## src/rtl/store_monitor.sv

```systemverilog
// Pass/fail monitor for the core's data-memory store bus, with a store trace FIFO.
// Ports: clk, reset (async, active-low), store bus in; verdict flags, counters, trace read port out.
//
//   clk          in   1      core clock
//   reset        in   1      async active-low reset
//   mem_write    in   1      store strobe
//   data_adr     in   32     store address
//   write_data   in   32     store data
//   done         out  1      PASS, FAIL or TMO reached
//   pass         out  1      run ended in PASS
//   fail         out  1      run ended in FAIL
//   timeout      out  1      run ended in TMO
//   fail_adr     out  32     address of failing store
//   fail_data    out  32     data of failing store
//   cycle_cnt    out  CNT_W  RUN cycles elapsed
//   store_cnt    out  16     stores seen in RUN (saturating)
//   log_valid    out  1      trace not empty
//   log_rd       in   1      trace pop request
//   log_adr      out  32     oldest trace address (show-ahead)
//   log_data     out  32     oldest trace data
//   log_overflow out  1      sticky dropped-push flag
module store_monitor #(
  parameter logic [31:0] PASS_ADDR    = 32'd100,
  parameter logic [31:0] PASS_DATA    = 32'd25,
  parameter logic [31:0] SCRATCH_ADDR = 32'd96,
  parameter int          TIMEOUT      = 1000,
  parameter int          CNT_W        = 32,
  parameter int          LOG_DEPTH    = 8
) (
  input  logic             clk,
  input  logic             reset,
  input  logic             mem_write,
  input  logic [31:0]      data_adr,
  input  logic [31:0]      write_data,
  output logic             done,
  output logic             pass,
  output logic             fail,
  output logic             timeout,
  output logic [31:0]      fail_adr,
  output logic [31:0]      fail_data,
  output logic [CNT_W-1:0] cycle_cnt,
  output logic [15:0]      store_cnt,
  output logic             log_valid,
  input  logic             log_rd,
  output logic [31:0]      log_adr,
  output logic [31:0]      log_data,
  output logic             log_overflow
);

  localparam int AW = $clog2(LOG_DEPTH);

  localparam logic [1:0] S_RUN  = 2'd0;
  localparam logic [1:0] S_PASS = 2'd1;
  localparam logic [1:0] S_FAIL = 2'd2;
  localparam logic [1:0] S_TMO  = 2'd3;

  localparam logic [CNT_W-1:0] CYC_ONE  = CNT_W'(1);
  localparam logic [CNT_W-1:0] TMO_LAST = CNT_W'(TIMEOUT - 1);
  localparam logic [AW:0]      PTR_ONE  = (AW+1)'(1);

  logic [1:0]       state_q, state_d;
  logic [CNT_W-1:0] cyc_q, cyc_d;
  logic [15:0]      sc_q, sc_d;
  logic [31:0]      fa_q, fa_d;
  logic [31:0]      fd_q, fd_d;

  logic in_run;
  logic hit_pass;
  logic hit_scr;

  assign in_run = (state_q == S_RUN);

  // X/Z on the bus leaves both compares non-true, so the
  // store falls through to FAIL in simulation.
  assign hit_pass = (data_adr == PASS_ADDR) &&
                    (write_data == PASS_DATA);
  assign hit_scr  = (data_adr == SCRATCH_ADDR);

  always_comb begin
    state_d = state_q;
    cyc_d   = cyc_q;
    sc_d    = sc_q;
    fa_d    = fa_q;
    fd_d    = fd_q;
    if (in_run) begin
      cyc_d = cyc_q + CYC_ONE;
      if (mem_write) begin
        if (sc_q != 16'hFFFF) begin
          sc_d = sc_q + 16'd1;
        end
        if (hit_pass) begin
          state_d = S_PASS;
        end else if (hit_scr) begin
          state_d = S_RUN;
        end else begin
          state_d = S_FAIL;
          fa_d    = data_adr;
          fd_d    = write_data;
        end
      end
      // A terminal store in this cycle wins over timeout.
      if ((state_d == S_RUN) && (cyc_q == TMO_LAST)) begin
        state_d = S_TMO;
      end
    end
  end

  always_ff @(posedge clk or negedge reset) begin
    if (!reset) begin
      state_q <= S_RUN;
      cyc_q   <= '0;
      sc_q    <= '0;
      fa_q    <= '0;
      fd_q    <= '0;
    end else begin
      state_q <= state_d;
      cyc_q   <= cyc_d;
      sc_q    <= sc_d;
      fa_q    <= fa_d;
      fd_q    <= fd_d;
    end
  end

  assign done      = !in_run;
  assign pass      = (state_q == S_PASS);
  assign fail      = (state_q == S_FAIL);
  assign timeout   = (state_q == S_TMO);
  assign fail_adr  = fa_q;
  assign fail_data = fd_q;
  assign cycle_cnt = cyc_q;
  assign store_cnt = sc_q;

  // Trace FIFO: pointers carry one extra MSB so that
  // full and empty are distinguishable.
  logic [AW:0] wp_q, wp_d;
  logic [AW:0] rp_q, rp_d;
  logic        ovf_q, ovf_d;
  logic [31:0] adr_mem  [LOG_DEPTH];
  logic [31:0] data_mem [LOG_DEPTH];

  logic empty;
  logic full;
  logic push_req;
  logic push;
  logic pop;

  assign empty    = (wp_q == rp_q);
  assign full     = (wp_q[AW] != rp_q[AW]) &&
                    (wp_q[AW-1:0] == rp_q[AW-1:0]);
  assign push_req = in_run && mem_write;
  assign pop      = log_rd && !empty;
  // A simultaneous pop frees the slot the push needs.
  assign push     = push_req && (!full || pop);

  always_comb begin
    wp_d  = wp_q;
    rp_d  = rp_q;
    ovf_d = ovf_q;
    if (push) begin
      wp_d = wp_q + PTR_ONE;
    end
    if (pop) begin
      rp_d = rp_q + PTR_ONE;
    end
    if (push_req && full && !pop) begin
      ovf_d = 1'b1;
    end
  end

  always_ff @(posedge clk or negedge reset) begin
    if (!reset) begin
      wp_q  <= '0;
      rp_q  <= '0;
      ovf_q <= 1'b0;
    end else begin
      wp_q  <= wp_d;
      rp_q  <= rp_d;
      ovf_q <= ovf_d;
    end
  end

  // Storage needs no reset: reads are masked while empty.
  always_ff @(posedge clk) begin
    if (push) begin
      adr_mem[wp_q[AW-1:0]]  <= data_adr;
      data_mem[wp_q[AW-1:0]] <= write_data;
    end
  end

  assign log_valid    = !empty;
  assign log_overflow = ovf_q;
  assign log_adr      = empty ? 32'd0 : adr_mem[rp_q[AW-1:0]];
  assign log_data     = empty ? 32'd0 : data_mem[rp_q[AW-1:0]];

endmodule

```

## config.mk

```make
export PLATFORM = ihp-sg13g2
export DESIGN_NAME = store_monitor
export DESIGN_NICKNAME = d
export VERILOG_FILES = /design/src/rtl/store_monitor.sv
export SDC_FILE = /design/constraint.sdc
export NUM_CORES = 1
export LEC_CHECK = 0
export CAP_MARGIN = 20
export CORE_MARGIN = 20
export CORE_UTILIZATION = 51
export DETAILED_ROUTE_END_ITERATION = 10
export DONT_BUFFER_PORTS = 1
export PLACE_DENSITY = 0.68
export SLEW_MARGIN = 20
export SYNTH_ARGS = -nofsm -noshare
export SYNTH_HDL_FRONTEND = slang
export SYNTH_SLANG_ARGS = --single-unit
```

## constraint.sdc

```tcl
create_clock -name clk -period 3.7 [get_ports clk]
set_clock_uncertainty 0.05 [all_clocks]
set_input_delay 0.74 -clock clk [delete_from_list [all_inputs] [get_ports clk]]
set_output_delay 0.74 -clock clk [all_outputs]
set_load 0.01 [all_outputs]
```

## ihp-sg13g2_excerpts/config.mk

```make
# From ihp-sg13g2/config.mk (excerpt)
# The design's config.mk overrides what is set with ?=.
export DONT_USE_CELLS += \
sg13g2_lgcp_1 \
sg13g2_sighold \
sg13g2_slgcp_1 \
sg13g2_dfrbp_2
export IO_PLACER_V ?= Metal2
export IO_PLACER_H ?= Metal3
export MIN_ROUTING_LAYER    ?= Metal2
export MAX_ROUTING_LAYER    ?= Metal5
```

## ihp-sg13g2_excerpts/tech.lef

```lef
# From ihp-sg13g2/lef/sg13g2_tech.lef (excerpt)
LAYER Metal1
  TYPE ROUTING ;
  DIRECTION HORIZONTAL ;
  PITCH 0.42 ;
  WIDTH 0.16 ;
END Metal1
LAYER Metal2
  TYPE ROUTING ;
  DIRECTION VERTICAL ;
  PITCH 0.48 ;
  WIDTH 0.20 ;
END Metal2
LAYER Metal3
  TYPE ROUTING ;
  DIRECTION HORIZONTAL ;
  PITCH 0.42 ;
  WIDTH 0.20 ;
END Metal3
LAYER Metal4
  TYPE ROUTING ;
  DIRECTION VERTICAL ;
  PITCH 0.48 ;
  WIDTH 0.20 ;
END Metal4
LAYER Metal5
  TYPE ROUTING ;
  DIRECTION HORIZONTAL ;
  PITCH 0.42 ;
  WIDTH 0.20 ;
END Metal5
# From ihp-sg13g2/lef/sg13g2_stdcell.lef (excerpt)
SITE CoreSite
  CLASS CORE ;
  SIZE 0.48 BY 3.78 ;
END CoreSite
```

## ihp-sg13g2_excerpts/setRC.tcl

```tcl
# From ihp-sg13g2/setRC.tcl (excerpt)
# kohm/um and pF/um, for estimates until the routed wires are extracted.
set_layer_rc -layer Metal2 -resistance 2.53519E-03 -capacitance 1.69121E-04
set_layer_rc -layer Metal3 -resistance 1.54329E-03 -capacitance 1.82832E-04
set_layer_rc -layer Metal4 -resistance 6.31424E-04 -capacitance 1.66454E-04
set_layer_rc -layer Metal5 -resistance 6.84051E-04 -capacitance 8.57431E-05
set_wire_rc -signal -resistance 2.07259E-03 -capacitance 1.73072E-04
set_wire_rc -clock -resistance 2.48603E-03 -capacitance 1.44812E-04
```

## ihp-sg13g2_excerpts/cells.lib

```liberty
/* Excerpt of the cell library that the flow read, with its values unchanged. It holds, for a
   selection of cell families, the type with the most instances after synthesis of run 1. It also
   covers part of the worst setup path after synthesis of run 1. Delay tables are given for some
   arcs of that path, cut to the rows and columns near its slews and loads. Where several tables fit
   an arc's edges, the slowest sets its delay; tables that set no delay on this path are left out.
   Further tables are examples, with their first few index points only. Everything else is left out.
   */
/* ihp-sg13g2/lib/sg13g2_stdcell_typ_1p20V_25C.lib */
library (sg13g2_stdcell_typ_1p20V_25C) {
  delay_model : table_lookup;
  capacitive_load_unit (1,pf);
  leakage_power_unit : "1pW";
  time_unit : "1ns";
  voltage_unit : "1V";
  nom_temperature : 25;
  nom_voltage : 1.2;
  operating_conditions (sg13g2_stdcell_typ_1p20V_25C) {
    process : 1;
    temperature : 25;
    voltage : 1.2;
  }
  lu_table_template (TIMING_DELAY_7x7ds1) {
    variable_1 : input_net_transition;
    variable_2 : total_output_net_capacitance;
  }
  power_lut_template (passive_POWER_7x1ds1) {
    variable_1 : input_transition_time;
  }
  cell (sg13g2_a21oi_1) {
    area : 9.072;
    pin (Y) {
      direction : "output";
      function : "!((A1*A2)+B1)";
      max_capacitance : 0.3;
      timing () {
        related_pin : "A1";
        timing_sense : negative_unate;
        timing_type : combinational;
        cell_fall (TIMING_DELAY_7x7ds1) {
          index_1 ("0.0186, 0.0966");
          index_2 ("0.001, 0.0234, 0.039");
          values ( \
            "0.0394872, 0.134277, 0.198303", \
            "0.0686326, 0.176287, 0.240891" \
          );
        }
      }
    }
    pin (A1) {
      direction : "input";
      capacitance : 0.00301392;
    }
    pin (A2) {
      direction : "input";
      capacitance : 0.00304949;
    }
    pin (B1) {
      direction : "input";
      capacitance : 0.00287829;
    }
  }
  cell (sg13g2_dfrbpq_1) {
    area : 48.9888;
    cell_leakage_power : 510.516;
    pin (Q) {
      direction : "output";
      function : "IQ";
      max_capacitance : 0.3;
    }
    pin (CLK) {
      direction : "input";
      capacitance : 0.00276968;
      internal_power () {
        rise_power (passive_POWER_7x1ds1) {
          index_1 ("0.0186, 0.0966, 0.174");
          values ( \
            "0.0110468, 0.0106605, 0.0106869" \
          );
        }
      }
    }
    pin (D) {
      direction : "input";
      capacitance : 0.00141962;
    }
    pin (RESET_B) {
      direction : "input";
      capacitance : 0.00508666;
    }
    ff (IQ,IQN) {
      clear : "RESET_B'";
      clocked_on : "CLK";
      next_state : "D";
    }
  }
  cell (sg13g2_mux2_1) {
    area : 18.144;
    cell_leakage_power : 246.339;
    pin (X) {
      direction : "output";
      function : "(!S*A0)+(S*A1)";
      max_capacitance : 0.3;
      timing () {
        related_pin : "S";
        timing_sense : negative_unate;
        timing_type : combinational;
        when : "(A0 * !A1)";
        cell_rise (TIMING_DELAY_7x7ds1) {
          index_1 ("0.0186, 0.0966");
          index_2 ("0.001, 0.0234, 0.039");
          values ( \
            "0.115562, 0.184804, 0.228487", \
            "0.148863, 0.218209, 0.261906" \
          );
        }
      }
    }
    pin (A0) {
      direction : "input";
      capacitance : 0.00278055;
    }
    pin (A1) {
      direction : "input";
      capacitance : 0.00288461;
    }
    pin (S) {
      direction : "input";
      capacitance : 0.00505031;
    }
  }
  cell (sg13g2_nand2_1) {
    area : 7.2576;
    cell_leakage_power : 81.2456;
    pin (Y) {
      direction : "output";
      function : "!(A*B)";
      max_capacitance : 0.3;
    }
    pin (A) {
      direction : "input";
      capacitance : 0.00288593;
    }
    pin (B) {
      direction : "input";
      capacitance : 0.00297812;
    }
  }
  cell (sg13g2_nand4_1) {
    area : 10.8864;
    pin (Y) {
      direction : "output";
      function : "!(A*B*C*D)";
      max_capacitance : 0.3;
      timing () {
        related_pin : "C";
        timing_sense : negative_unate;
        timing_type : combinational;
        cell_fall (TIMING_DELAY_7x7ds1) {
          index_1 ("0.0966, 0.174, 0.3294");
          index_2 ("0.001, 0.0234");
          values ( \
            "0.10484, 0.287102", \
            "0.122763, 0.31317", \
            "0.149237, 0.359991" \
          );
        }
      }
    }
    pin (A) {
      direction : "input";
      capacitance : 0.00287103;
    }
    pin (B) {
      direction : "input";
      capacitance : 0.00301034;
    }
    pin (C) {
      direction : "input";
      capacitance : 0.00302907;
    }
    pin (D) {
      direction : "input";
      capacitance : 0.00299934;
    }
  }
  cell (sg13g2_nor4_1) {
    area : 10.8864;
    pin (Y) {
      direction : "output";
      function : "!(A+B+C+D)";
      max_capacitance : 0.3;
      timing () {
        related_pin : "C";
        timing_sense : negative_unate;
        timing_type : combinational;
        cell_rise (TIMING_DELAY_7x7ds1) {
          index_1 ("0.0186, 0.0966");
          index_2 ("0.001, 0.0234, 0.039");
          values ( \
            "0.0976314, 0.364548, 0.54786", \
            "0.121566, 0.390387, 0.574334" \
          );
        }
      }
    }
    pin (A) {
      direction : "input";
      capacitance : 0.00298675;
    }
    pin (B) {
      direction : "input";
      capacitance : 0.003003;
    }
    pin (C) {
      direction : "input";
      capacitance : 0.00297233;
    }
    pin (D) {
      direction : "input";
      capacitance : 0.00283259;
    }
  }
}
```

# Cells and area after synthesis of run 1, for the excerpt's cell types
[synth_cells_by_type]
columns = ["lib_cell", "n", "area_um2"]
rows = [
  ["dfrbpq_1", 635, 31107.9],
  ["mux2_1", 575, 10432.8],
  ["nand2_1", 157, 1139.4],
  ["a21oi_1", 69, 626.0],
  ["nor4_1", 19, 206.8],
  ["nand4_1", 14, 152.4],
  ["other types (28)", 509, 8808.9],
  ["total", 1978, 52474.3],
]

# Cell delays on the worst setup path before layout of run 1
# Ideal clock, no wire load.
[synth_path_start]
path_type = "in2reg"
input_arrival_ns = 0.7400
[synth_arcs]
columns = ["lib_cell", "arc", "edge_in_out", "input_slew_ns", "fanout", "load_cap_pF", "cell_delay_ns"]
rows = [
  ["buf_2", "A to X", "fall to fall", 0.0000, 10, 0.0277, 0.0881],
  ["or4_1", "A to X", "fall to fall", 0.0540, 1, 0.0030, 0.2058],
  ["nor4_1", "C to Y", "fall to rise", 0.0420, 2, 0.0062, 0.1674],
  ["nand4_1", "C to Y", "rise to fall", 0.1680, 1, 0.0032, 0.1396],
  ["o21ai_1", "A2 to Y", "fall to rise", 0.0952, 1, 0.0030, 0.1019],
  ["a21oi_1", "A1 to Y", "rise to fall", 0.0771, 1, 0.0036, 0.0732],
  ["buf_4", "A to X", "fall to fall", 0.0615, 9, 0.0363, 0.1077],
  ["buf_4", "A to X", "fall to fall", 0.0432, 10, 0.0500, 0.1084],
  ["mux2_1", "S to X", "fall to rise", 0.0526, 1, 0.0014, 0.1313],
]
[synth_path_end]
arrival_time_ns = 1.8634
required_time_ns = 3.5308
slack_ns = 1.6674

==> results of run 1 <==
synthesized netlist by cell type (4+ instances only):
cell and n:
a21oi_1 69, and2_1 6, buf_1 132, buf_2 17, buf_4 60, buf_8 4, dfrbpq_1 635, inv_1 20
mux2_1 575, mux4_1 128, nand2_1 157, nand2b_1 7, nand3_1 21, nand4_1 14, nor2_1 11, nor3_1 15
nor4_1 19, or4_1 5, xnor2_1 42, xor2_1 15
per-stage QoR:
| stage | power (mW) | instance area [um2] |
|---|---|---|
| after CTS | 17.7 | 59800 |
| after global routing | 18.1 | 59800 |
| after floorplan | 11.5 | 56200 |
| after detailed placement | 11.9 | 55400 |
| after global placement | 11.9 | 55400 |
| final | 17.6 | 59800 |
area by class of cell:
class / instances / area (um2)
inverter: 21 / 120
timing repair buffer: 170 / 1260
clock buffer: 98 / 4450
fill: 4777 / 41800
tie: 512 / 3720
multi-input combinational: 1108 / 19200
sequential: 635 / 31100
metal layers:
metal   GRT usage, %  part of all wire, %  wire [um]  vias up
Metal4        0.0388                 0.49        473        2
Metal3          17.1                   49      47400       87
Metal1             -                    -          -     8326
Metal2          21.6                   50      48600     7437
Metal5             0               0.0041          4        -
critical path: stages, from the launching register on:
cell      delay, ns
dfrbpq_1       0.24
buf_1          0.33
buf_1          0.35
buf_1          0.43
mux4_1         0.33
nand2_1        0.05
a21oi_1        0.14
cells by family (layout without fill, tap and decap cells):
logic type | Yosys count | in the layout | share of synthesized area [%]
AO/OA/AOI/OAI | 75 | 75 | 1.32
buffers and inverters | 234 | 289 | 4.19
multiplexers | 703 | 703 | 29.2
other | 1 | 512 | 0.0138
flip-flops | 635 | 635 | 59.3
XOR/XNOR | 57 | 57 | 1.58
AND/OR/NAND/NOR | 273 | 273 | 4.44
power breakdown:
part / internal (mW) / total, mW / switching [mW]
Sequential: 9.33 / 9.35 / 0.0208
Clock: 3.85 / 5.85 / 2.00
Combinational: 1.53 / 2.44 / 0.904
Total: 14.7 / 17.6 / 2.93
registers in the layout (all words and copies together), names as in the netlist:
name          flops
state_q           2
adr_mem         256
fail_data        32
wp_q              4
data_mem        256
log_overflow      1
store_cnt        16
cycle_cnt        32
fail_adr         32
rp_q              4
path summary, 6_finish.rpt:
path	startpoint	end	slack, ns
setup / recovery	rp_q[0]	log_data[25]	0.70
hold reg to reg	rp_q[3]	rp_q[3]	0.24
max in group asynchronous	reset	fail_adr[20]	3.00
min in group asynchronous	reset	store_cnt[11]	0.47
hold / removal	rp_q[3]	rp_q[3]	0.24
setup reg to reg	state_q[1]	data_mem[6][6]	1.28
==> flow_metrics.py, run 1 <==
metrics = {
    "run_status": {
        "status": "finished, violations left",
        "violations": "max-fanout violations",
    },
    "layout": {
        "drive_gt1_share_pct": 4.80,
        "instances_no_fill": 2544,
        "mostFrequentLayoutCells": "dfrbpq_1 (635), mux2_1 (575), tiehi (512)",
        "area_growth_syn_to_layout_pct": 14.0,
        "final_core_util_pct": 58.8,
        "final_nets": 2613,
        "diodes": 0,
        "final_common_cell": "dfrbpq_1",
    },
    "setup_path": {
        "r2r_cells": 8,
        "path_max_fanout": 8,
        "crit_path_start_kind": "register",
        "end_kind": "primary output",
        "required_ns": 2.91,
        "critical_path_class": "register to primary output",
        "cp.arrival_ns": 2.21,
    },
    "grt": {
        "grt_pass1_vias": 17793,
        "grt-ovfl-total": 0,
        "antenna_found_initial": 0,
        "grt_use_total_pct": 9.60,
        "grt_pass1_wl_um": 144000,
        "grt_max_degree": 124,
    },
    "die": {
        "die_h_um": 361,
        "core.rowCount": 84,
        "io_pins": 250,
        "core_area_um2": 102000,
        "die_w_um": 361,
        "die_area_um2": 130000,
        "taps": 0,
        "initial_core_util_pct": 51.6,
    },
    "timing": {
        "setup_viol": 0,
        "fmax_mhz": 334,
        "worst_pin_slew_ns": 0.761,
        "fin_setup_tns_ns": 0,
        "slew_headroom_pct": 69.6,
        "rsz0062_at_grt": "no",
        "fin_crit_ns": 3.00,
        "min_period_over_period_pct": 81.0,
        "hold-worst-slack_ns": 0.242,
        "drv_fanout": 1,
        "finalHoldViolCount": 0,
        "slew_violations": 0,
        "fin_ws_ns": 0.704,
    },
    "place": {
        "dpl.hpwl_um": 71600,
        "port_buffers": 0,
        "place_inst": 2446,
        "pre_cts_slack_ns": 0.661,
        "gp_congestion": 0.559,
    },
    "cts": {
        "cts_resized": 0,
        "post_cts.repair.setup_buffers": 0,
        "cts_tree": "done",
        "htree_levels": 4,
        "clk_transition_reported_paths_ns": 0.03,
        "numCtsBuffers": 97,
        "cts_hold_buffers": 0,
        "clock-sinks": 635,
        "clk_path_buf_depth": 3,
        "clock_latency_ns": 0.35,
        "root_buffer": "buf_16",
    },
    "power": {
        "powerDensity_nw_per_um2": 295,
        "ir_drop_uv": 11700,
        "p_leak_nw": 3020,
    },
    "synth": {
        "ys_types": 34,
        "syn-cell-area_um2": 52500,
        "synthCells": 1978,
        "ys_ff_latch": 635,
        "yosysTopAreaCell": "dfrbpq_1",
        "yosys_warnings": 1,
        "synth_area_per_cell_um2": 26.5,
        "seq_area_frac_synth_pct": 59.3,
        "ys.flop_type": "dfrbpq_1",
        "synth_top_area_share_pct": 59.3,
        "yosys-top-cells-area": "dfrbpq_1 (59%), mux2_1 (20%), mux4_1 (9.3%)",
    },
    "drt": {
        "dr.first_iter.drc_count": 571,
        "ant_nets": 0,
        "routedWlPerCell_um": 37.9,
        "wirelength_um": 96500,
        "num_vias": 15852,
        "vias_per_cell": 6.23,
        "dr.pass1.iters": 4,
        "drcViolationCount": 0,
    },
    "worst_hold_path": {
        "whs_path_depth": 1,
        "hp-class": "register to register",
    },
    "run": {
        "drv_cap": 0,
    },
}
(Power assumes the default switching activity.)
==> run 2, diff against run 1 <==
--- a/config.mk
+++ b/config.mk
@@ -10,7 +10,7 @@
 export CORE_UTILIZATION = 51
 export DETAILED_ROUTE_END_ITERATION = 10
 export DONT_BUFFER_PORTS = 1
-export PLACE_DENSITY = 0.68
+export PLACE_DENSITY = 0.71
 export SLEW_MARGIN = 20
 export SYNTH_ARGS = -nofsm -noshare
 export SYNTH_HDL_FRONTEND = slang
==> constraint.sdc (replaced) <==
create_clock -name clk -period 2.65 [get_ports clk]
set_clock_uncertainty 0.05 [all_clocks]
set_input_delay 0.53 -clock clk [delete_from_list [all_inputs] [get_ports clk]]
set_output_delay 0.53 -clock clk [all_outputs]
set_load 0.01 [all_outputs]
==> run 2 against run 1 <==
  * The flow still finishes with violations (max-fanout violations)
  * Wire length barely moved
  * Utilization rose by 0.30 points
  * Sequential power rose by 40%
  * Clock-buffer cell count did not move
  * Total power rose by 40%
  * Non-clock buffer count rose by 24
  * Clock power rose by 39%
  * Final area rose by 0.51%
  * Critical endpoint is now log_adr[28]
  * Highest routed layer is now Metal4
==> flow_metrics.py, run 2 (synthesis results as in run 1) <==
metrics = {
    "cts": {
        "clock_latency_ns": 0.33,
        "clk_transition_reported_paths_ns": 0.02,
        "numCtsBuffers": 97,
        "cts_tree": "done",
        "htree_levels": 4,
        "cts_resized": 0,
        "root_buffer": "buf_16",
        "cts_hold_buffers": 0,
        "clk_path_buf_depth": 3,
        "clock-sinks": 635,
        "post_cts.repair.setup_buffers": 0,
    },
    "die": {
        "taps": 0,
        "io_pins": 250,
        "initial_core_util_pct": 51.6,
        "core.rowCount": 84,
        "core_area_um2": 102000,
        "die_area_um2": 130000,
        "die_h_um": 361,
        "die_w_um": 361,
    },
    "layout": {
        "final_nets": 2637,
        "instances_no_fill": 2568,
        "area_growth_syn_to_layout_pct": 14.6,
        "diodes": 0,
        "drive_gt1_share_pct": 6.35,
        "final_common_cell": "dfrbpq_1",
        "mostFrequentLayoutCells": "dfrbpq_1 (635), mux2_1 (575), tiehi (512)",
    },
    "setup_path": {
        "crit_path_start_kind": "register",
        "path_max_fanout": 7,
        "r2r_cells": 8,
        "path_buf_inv": 3,
        "cpPeakStageDelay_ns": 0.32,
        "critPathTopFamily": "buffers and inverters",
        "worstReg2RegStart": "rp_q[1]",
        "end_kind": "primary output",
        "cp.arrival_ns": 1.87,
        "crit_top_cell": "buf_1",
        "crit_chain": "buf_1 > buf_1 > buf_1 > mux4_1 > nand2_1 > a21oi_1",
        "r2r_slack_ns": 0.48,
        "critical_path_class": "register to primary output",
        "required_ns": 2.07,
        "cpMaxStageDelayCell": "buf_1",
        "r2r-end": "data_mem[6][19]",
    },
    "drt": {
        "highest_layer": "Metal4",
        "dr.first_iter.drc_count": 622,
        "dr.pass1.iters": 4,
        "num_vias": 16075,
        "wl_metal4_um": 997,
        "ant_nets": 0,
        "vias_per_cell": 6.26,
        "wl_metal3_um": 47500,
        "routedWlPerCell_um": 37.5,
        "drcViolationCount": 0,
        "wl_metal2_um": 47900,
        "wirelength_um": 96400,
    },
    "place": {
        "gp_congestion": 0.567,
        "dpl.hpwl_um": 71300,
        "port_buffers": 0,
        "place_inst": 2470,
    },
    "power": {
        "swShare_pct": 16.6,
        "ir_drop_uv": 7670,
        "p_leak_nw": 3010,
        "powerDensity_nw_per_um2": 410,
        "p_int_mw": 20.6,
        "comb_power_share_pct": 13.9,
        "power_frac_seq_pct": 53.0,
        "clkPwrFrac_pct": 33.1,
        "p_sw_mw": 4.09,
    },
    "timing": {
        "min_period_over_period_pct": 92.5,
        "fmax_mhz": 408,
        "fin_crit_ns": 2.45,
        "worst_pin_slew_ns": 0.487,
        "setup_viol": 0,
        "slew_violations": 0,
        "hold-worst-slack_ns": 0.236,
        "slew_headroom_pct": 80.6,
        "fin_setup_tns_ns": 0,
        "finalHoldViolCount": 0,
        "drv_fanout": 1,
        "rsz0062_at_grt": "no",
    },
    "run_status": {
        "violations": "max-fanout violations",
        "status": "finished, violations left",
    },
    "worst_hold_path": {
        "min_from": "rp_q[3]",
        "whs_path_depth": 1,
        "min_to": "rp_q[3]",
        "hp-class": "register to register",
    },
    "grt": {
        "grt-ovfl-total": 0,
        "grt_max_degree": 124,
        "antenna_found_initial": 0,
        "grt_use_total_pct": 9.63,
        "grt_pass1_vias": 17986,
        "grt_pass1_wl_um": 144000,
    },
    "run": {
        "drv_cap": 0,
    },
}
==> run 2: changes by cell type in the layout (fill, tap and decap cells not counted), sizes merged <==
cell	previous run	this run
buf	268	292
==> run 2: metal layers <==
metal,up-vias,GRT usage (%)
Metal2,7573,21.8
Metal4,0,0.0162
Metal5,-,0
Metal1,8377,-
Metal3,125,17.1
==> run 2: worst reg2reg max path: stages, from the launching register on <==
cell      delay, ns
dfrbpq_1       0.33
xor2_1         0.21
nor3_2         0.09
a21oi_2        0.10
nand2b_1       0.14
nor3_1         0.42
buf_2          0.28
buf_2          0.23
mux2_1         0.21
==> run 2: per-stage QoR <==
stage               setup slack (ns)  cell area, um2  utilization, %  power, mW
floorplan                      0.827           56200               -       16.1
global placement               0.314           55600            54.7       16.6
CTS                          0.00798           60100            59.1       24.7
detailed placement             0.304           55600            54.7       16.6
finish                         0.200           60100            59.1       24.6
global route                  0.0190           60100            59.1       25.2
==> run 2: area by class of cell <==
type,count,area [um2]
tie cells,512,3720
repair buffers,194,1560
inverters,21,120
flip-flops and latches,635,31100
multi-input cells,1108,19200
fillers,4744,41500
clock buffers,98,4450
==> run 2: worst max path at each step <==
stage | from | end | slack [ns] | depth (start not counted)
2_1_floorplan | write_data[30] | fail_data[4] | 0.83 | 9
3_3_place_gp | data_adr[27] | fail_adr[7] | 0.31 | 9
3_5_place_dp | write_data[30] | fail_adr[5] | 0.30 | 9
4_1_cts | rp_q[0] | log_adr[29] | 0.008 | 6
5_1_grt | rp_q[0] | log_adr[28] | 0.02 | 6
6_report | rp_q[0] | log_adr[28] | 0.20 | 6
==> run 2: power by group through the flow <==
stage	combinational, mW	sequential (mW)	clock [mW]
3_3_place_gp	3.40	13.2	0
6_report	3.42	13.1	8.16
4_1_cts	3.42	13.1	8.22
3_5_place_dp	3.41	13.2	0
5_1_grt	3.56	13.1	8.55
2_1_floorplan	2.95	13.1	0
==> run 3, diff against run 2 <==
--- a/config.mk
+++ b/config.mk
@@ -10,7 +10,7 @@
 export CORE_UTILIZATION = 51
 export DETAILED_ROUTE_END_ITERATION = 10
 export DONT_BUFFER_PORTS = 1
-export PLACE_DENSITY = 0.71
+export PLACE_DENSITY = 0.74
 export SLEW_MARGIN = 20
 export SYNTH_ARGS = -nofsm -noshare
 export SYNTH_HDL_FRONTEND = slang
==> constraint.sdc (replaced) <==
create_clock -name clk -period 2.65 [get_ports clk]
set_clock_uncertainty 0.05 [all_clocks]
set_input_delay 0.53 -clock clk [delete_from_list [all_inputs] [get_ports clk]]
set_output_delay 0.53 -clock clk [all_outputs]
set_load 0.02 [all_outputs]
==> run 3 against run 2 <==
  * The run still ends with max-fanout violations unresolved
  * Non-clock buffer count rose by 28
  * Sequential cell count did not move
  * Worst hold slack is essentially flat
  * Clock power about the same
  * Die area is the same
  * Largest power group unchanged
  * Highest routed layer unchanged
==> flow_metrics.py, run 3 (synthesis results as in run 1) <==
metrics = {
    "place": {
        "dpl.hpwl_um": 71800,
        "port_buffers": 0,
        "pre_cts_slack_ns": 0.130,
        "gp_congestion": 0.558,
        "place_inst": 2498,
        "placed_area_um2": 56100,
    },
    "setup_path": {
        "cp-startpoint": "rp_q[1]",
        "cp_num_cells": 7,
        "cpMaxStageDelayCell": "dfrbpq_1",
        "crit_chain": "buf_1 > buf_1 > buf_2 > mux4_1 > nand2_1 > a21oi_1 > buf_4",
        "worstReg2RegStart": "rp_q[1]",
        "required_ns": 2.07,
        "r2r-end": "adr_mem[2][19]",
        "crit_top_cell": "buf_1",
        "r2r_slack_ns": 0.57,
        "r2r_cells": 8,
        "cp.arrival_ns": 1.88,
        "cpPeakStageDelay_ns": 0.29,
        "path_buf_inv": 4,
        "critPathTopFamily": "buffers and inverters",
        "endpoint": "log_adr[21]",
        "crit_path_start_kind": "register",
        "critical_path_class": "register to primary output",
        "end_kind": "primary output",
        "path_max_fanout": 8,
    },
    "die": {
        "die_area_um2": 130000,
        "core.rowCount": 84,
        "die_h_um": 361,
        "taps": 0,
        "core_area_um2": 102000,
        "die_w_um": 361,
        "initial_core_util_pct": 51.6,
        "io_pins": 250,
    },
    "timing": {
        "fin_crit_ns": 2.46,
        "fin_setup_tns_ns": 0,
        "fin_ws_ns": 0.194,
        "setup_viol": 0,
        "hold-worst-slack_ns": 0.236,
        "slew_headroom_pct": 82.3,
        "worst_pin_slew_ns": 0.444,
        "slew_violations": 0,
        "min_period_over_period_pct": 92.7,
        "fmax_mhz": 407,
        "finalHoldViolCount": 0,
        "drv_fanout": 1,
    },
    "grt": {
        "grt_max_degree": 124,
        "grt-ovfl-total": 0,
        "grt_pass1_vias": 18089,
        "grt_pass1_wl_um": 146000,
        "antenna_found_initial": 0,
        "grt_use_total_pct": 9.74,
    },
    "layout": {
        "seqCellArea_um2": 31100,
        "area_growth_syn_to_layout_pct": 15.4,
        "n_fill_cell": 4713,
        "instances_no_fill": 2607,
        "final_nets": 2665,
        "mostFrequentLayoutCells": "dfrbpq_1 (635), mux2_1 (575), tiehi (512)",
        "stdcell_area_um2": 60600,
        "drive_gt1_share_pct": 7.05,
        "multi_input_area_um2": 19200,
        "final_common_cell": "dfrbpq_1",
    },
    "worst_hold_path": {
        "hp-class": "register to register",
        "whs_path_depth": 1,
        "min_from": "wp_q[3]",
    },
    "run_status": {
        "status": "finished, violations left",
        "violations": "max-fanout violations",
    },
    "cts": {
        "post_cts.repair.setup_buffers": 0,
        "clk_path_buf_depth": 3,
        "numCtsBuffers": 97,
        "clock-sinks": 635,
        "clock_latency_ns": 0.33,
        "root_buffer": "buf_16",
        "clk_transition_reported_paths_ns": 0.02,
        "htree_levels": 4,
        "cts_hold_buffers": 0,
        "cts_tree": "done",
    },
    "drt": {
        "dr.first_iter.drc_count": 589,
        "ant_nets": 0,
        "drcViolationCount": 0,
        "routedWlPerCell_um": 37.5,
        "vias_per_cell": 6.20,
        "dr.pass1.iters": 4,
        "num_vias": 16167,
        "wirelength_um": 97800,
    },
    "run": {
        "drv_cap": 0,
    },
    "power": {
        "p_leak_nw": 2990,
        "ir_drop_uv": 11300,
        "powerDensity_nw_per_um2": 407,
    },
}
-- run 3: metrics by stage --
stage	power (mW)	util [%]
final	24.7	59.6
after global placement	16.6	55.1
after floorplan	16.1	-
after detailed placement	16.6	55.1
after CTS	24.7	59.5
after global routing	25.2	59.5
-- run 3: final cells by class --
| type | count | area share, % |
|---|---|---|
| flip-flops and latches | 635 | 51.3 |
| repair buffers | 222 | 3.23 |
| multi-input cells | 1108 | 31.6 |
| diodes | 11 | 0.0988 |
| clock buffers | 98 | 7.34 |
| tie cells | 512 | 6.13 |
| inverters | 21 | 0.201 |
-- run 3: where the power goes --
group / internal [mW] / switching, mW
clock network: 5.37 / 2.81
registers: 13.0 / 0.0284
logic: 2.16 / 1.28
-- run 3: what timing repair did --
| action | 4_1_cts | 5_1_grt |
|---|---|---|
| cloned | 0 | 0 |
| setup endpoints to repair | 2 | 31 |
| hold endpoints to repair | 0 | 0 |
| resized for setup | 2 | 7 |
-- run 3: layer usage --
| metal | GRT usage [%] | vias up | wire, um | part of all wire, % |
|---|---|---|---|---|
| Metal2 | 22.5 | 7608 | 49700 | 51 |
| Metal1 | - | 8438 | - | - |
| Metal4 | 0 | 0 | 931 | 0.95 |
| Metal3 | 16.9 | 121 | 47200 | 48 |
| Metal5 | 0 | - | 0 | 0 |
-- run 3: worst min path at each step --
stage	endpoint	slack [ns]
6_report	wp_q[3]	0.24
5_1_grt	adr_mem[3][19]	0.20
4_1_cts	fail_adr[14]	0.19
3_5_place_dp	wp_q[3]	0.23
3_3_place_gp	rp_q[3]	0.23
2_1_floorplan	rp_q[3]	0.22
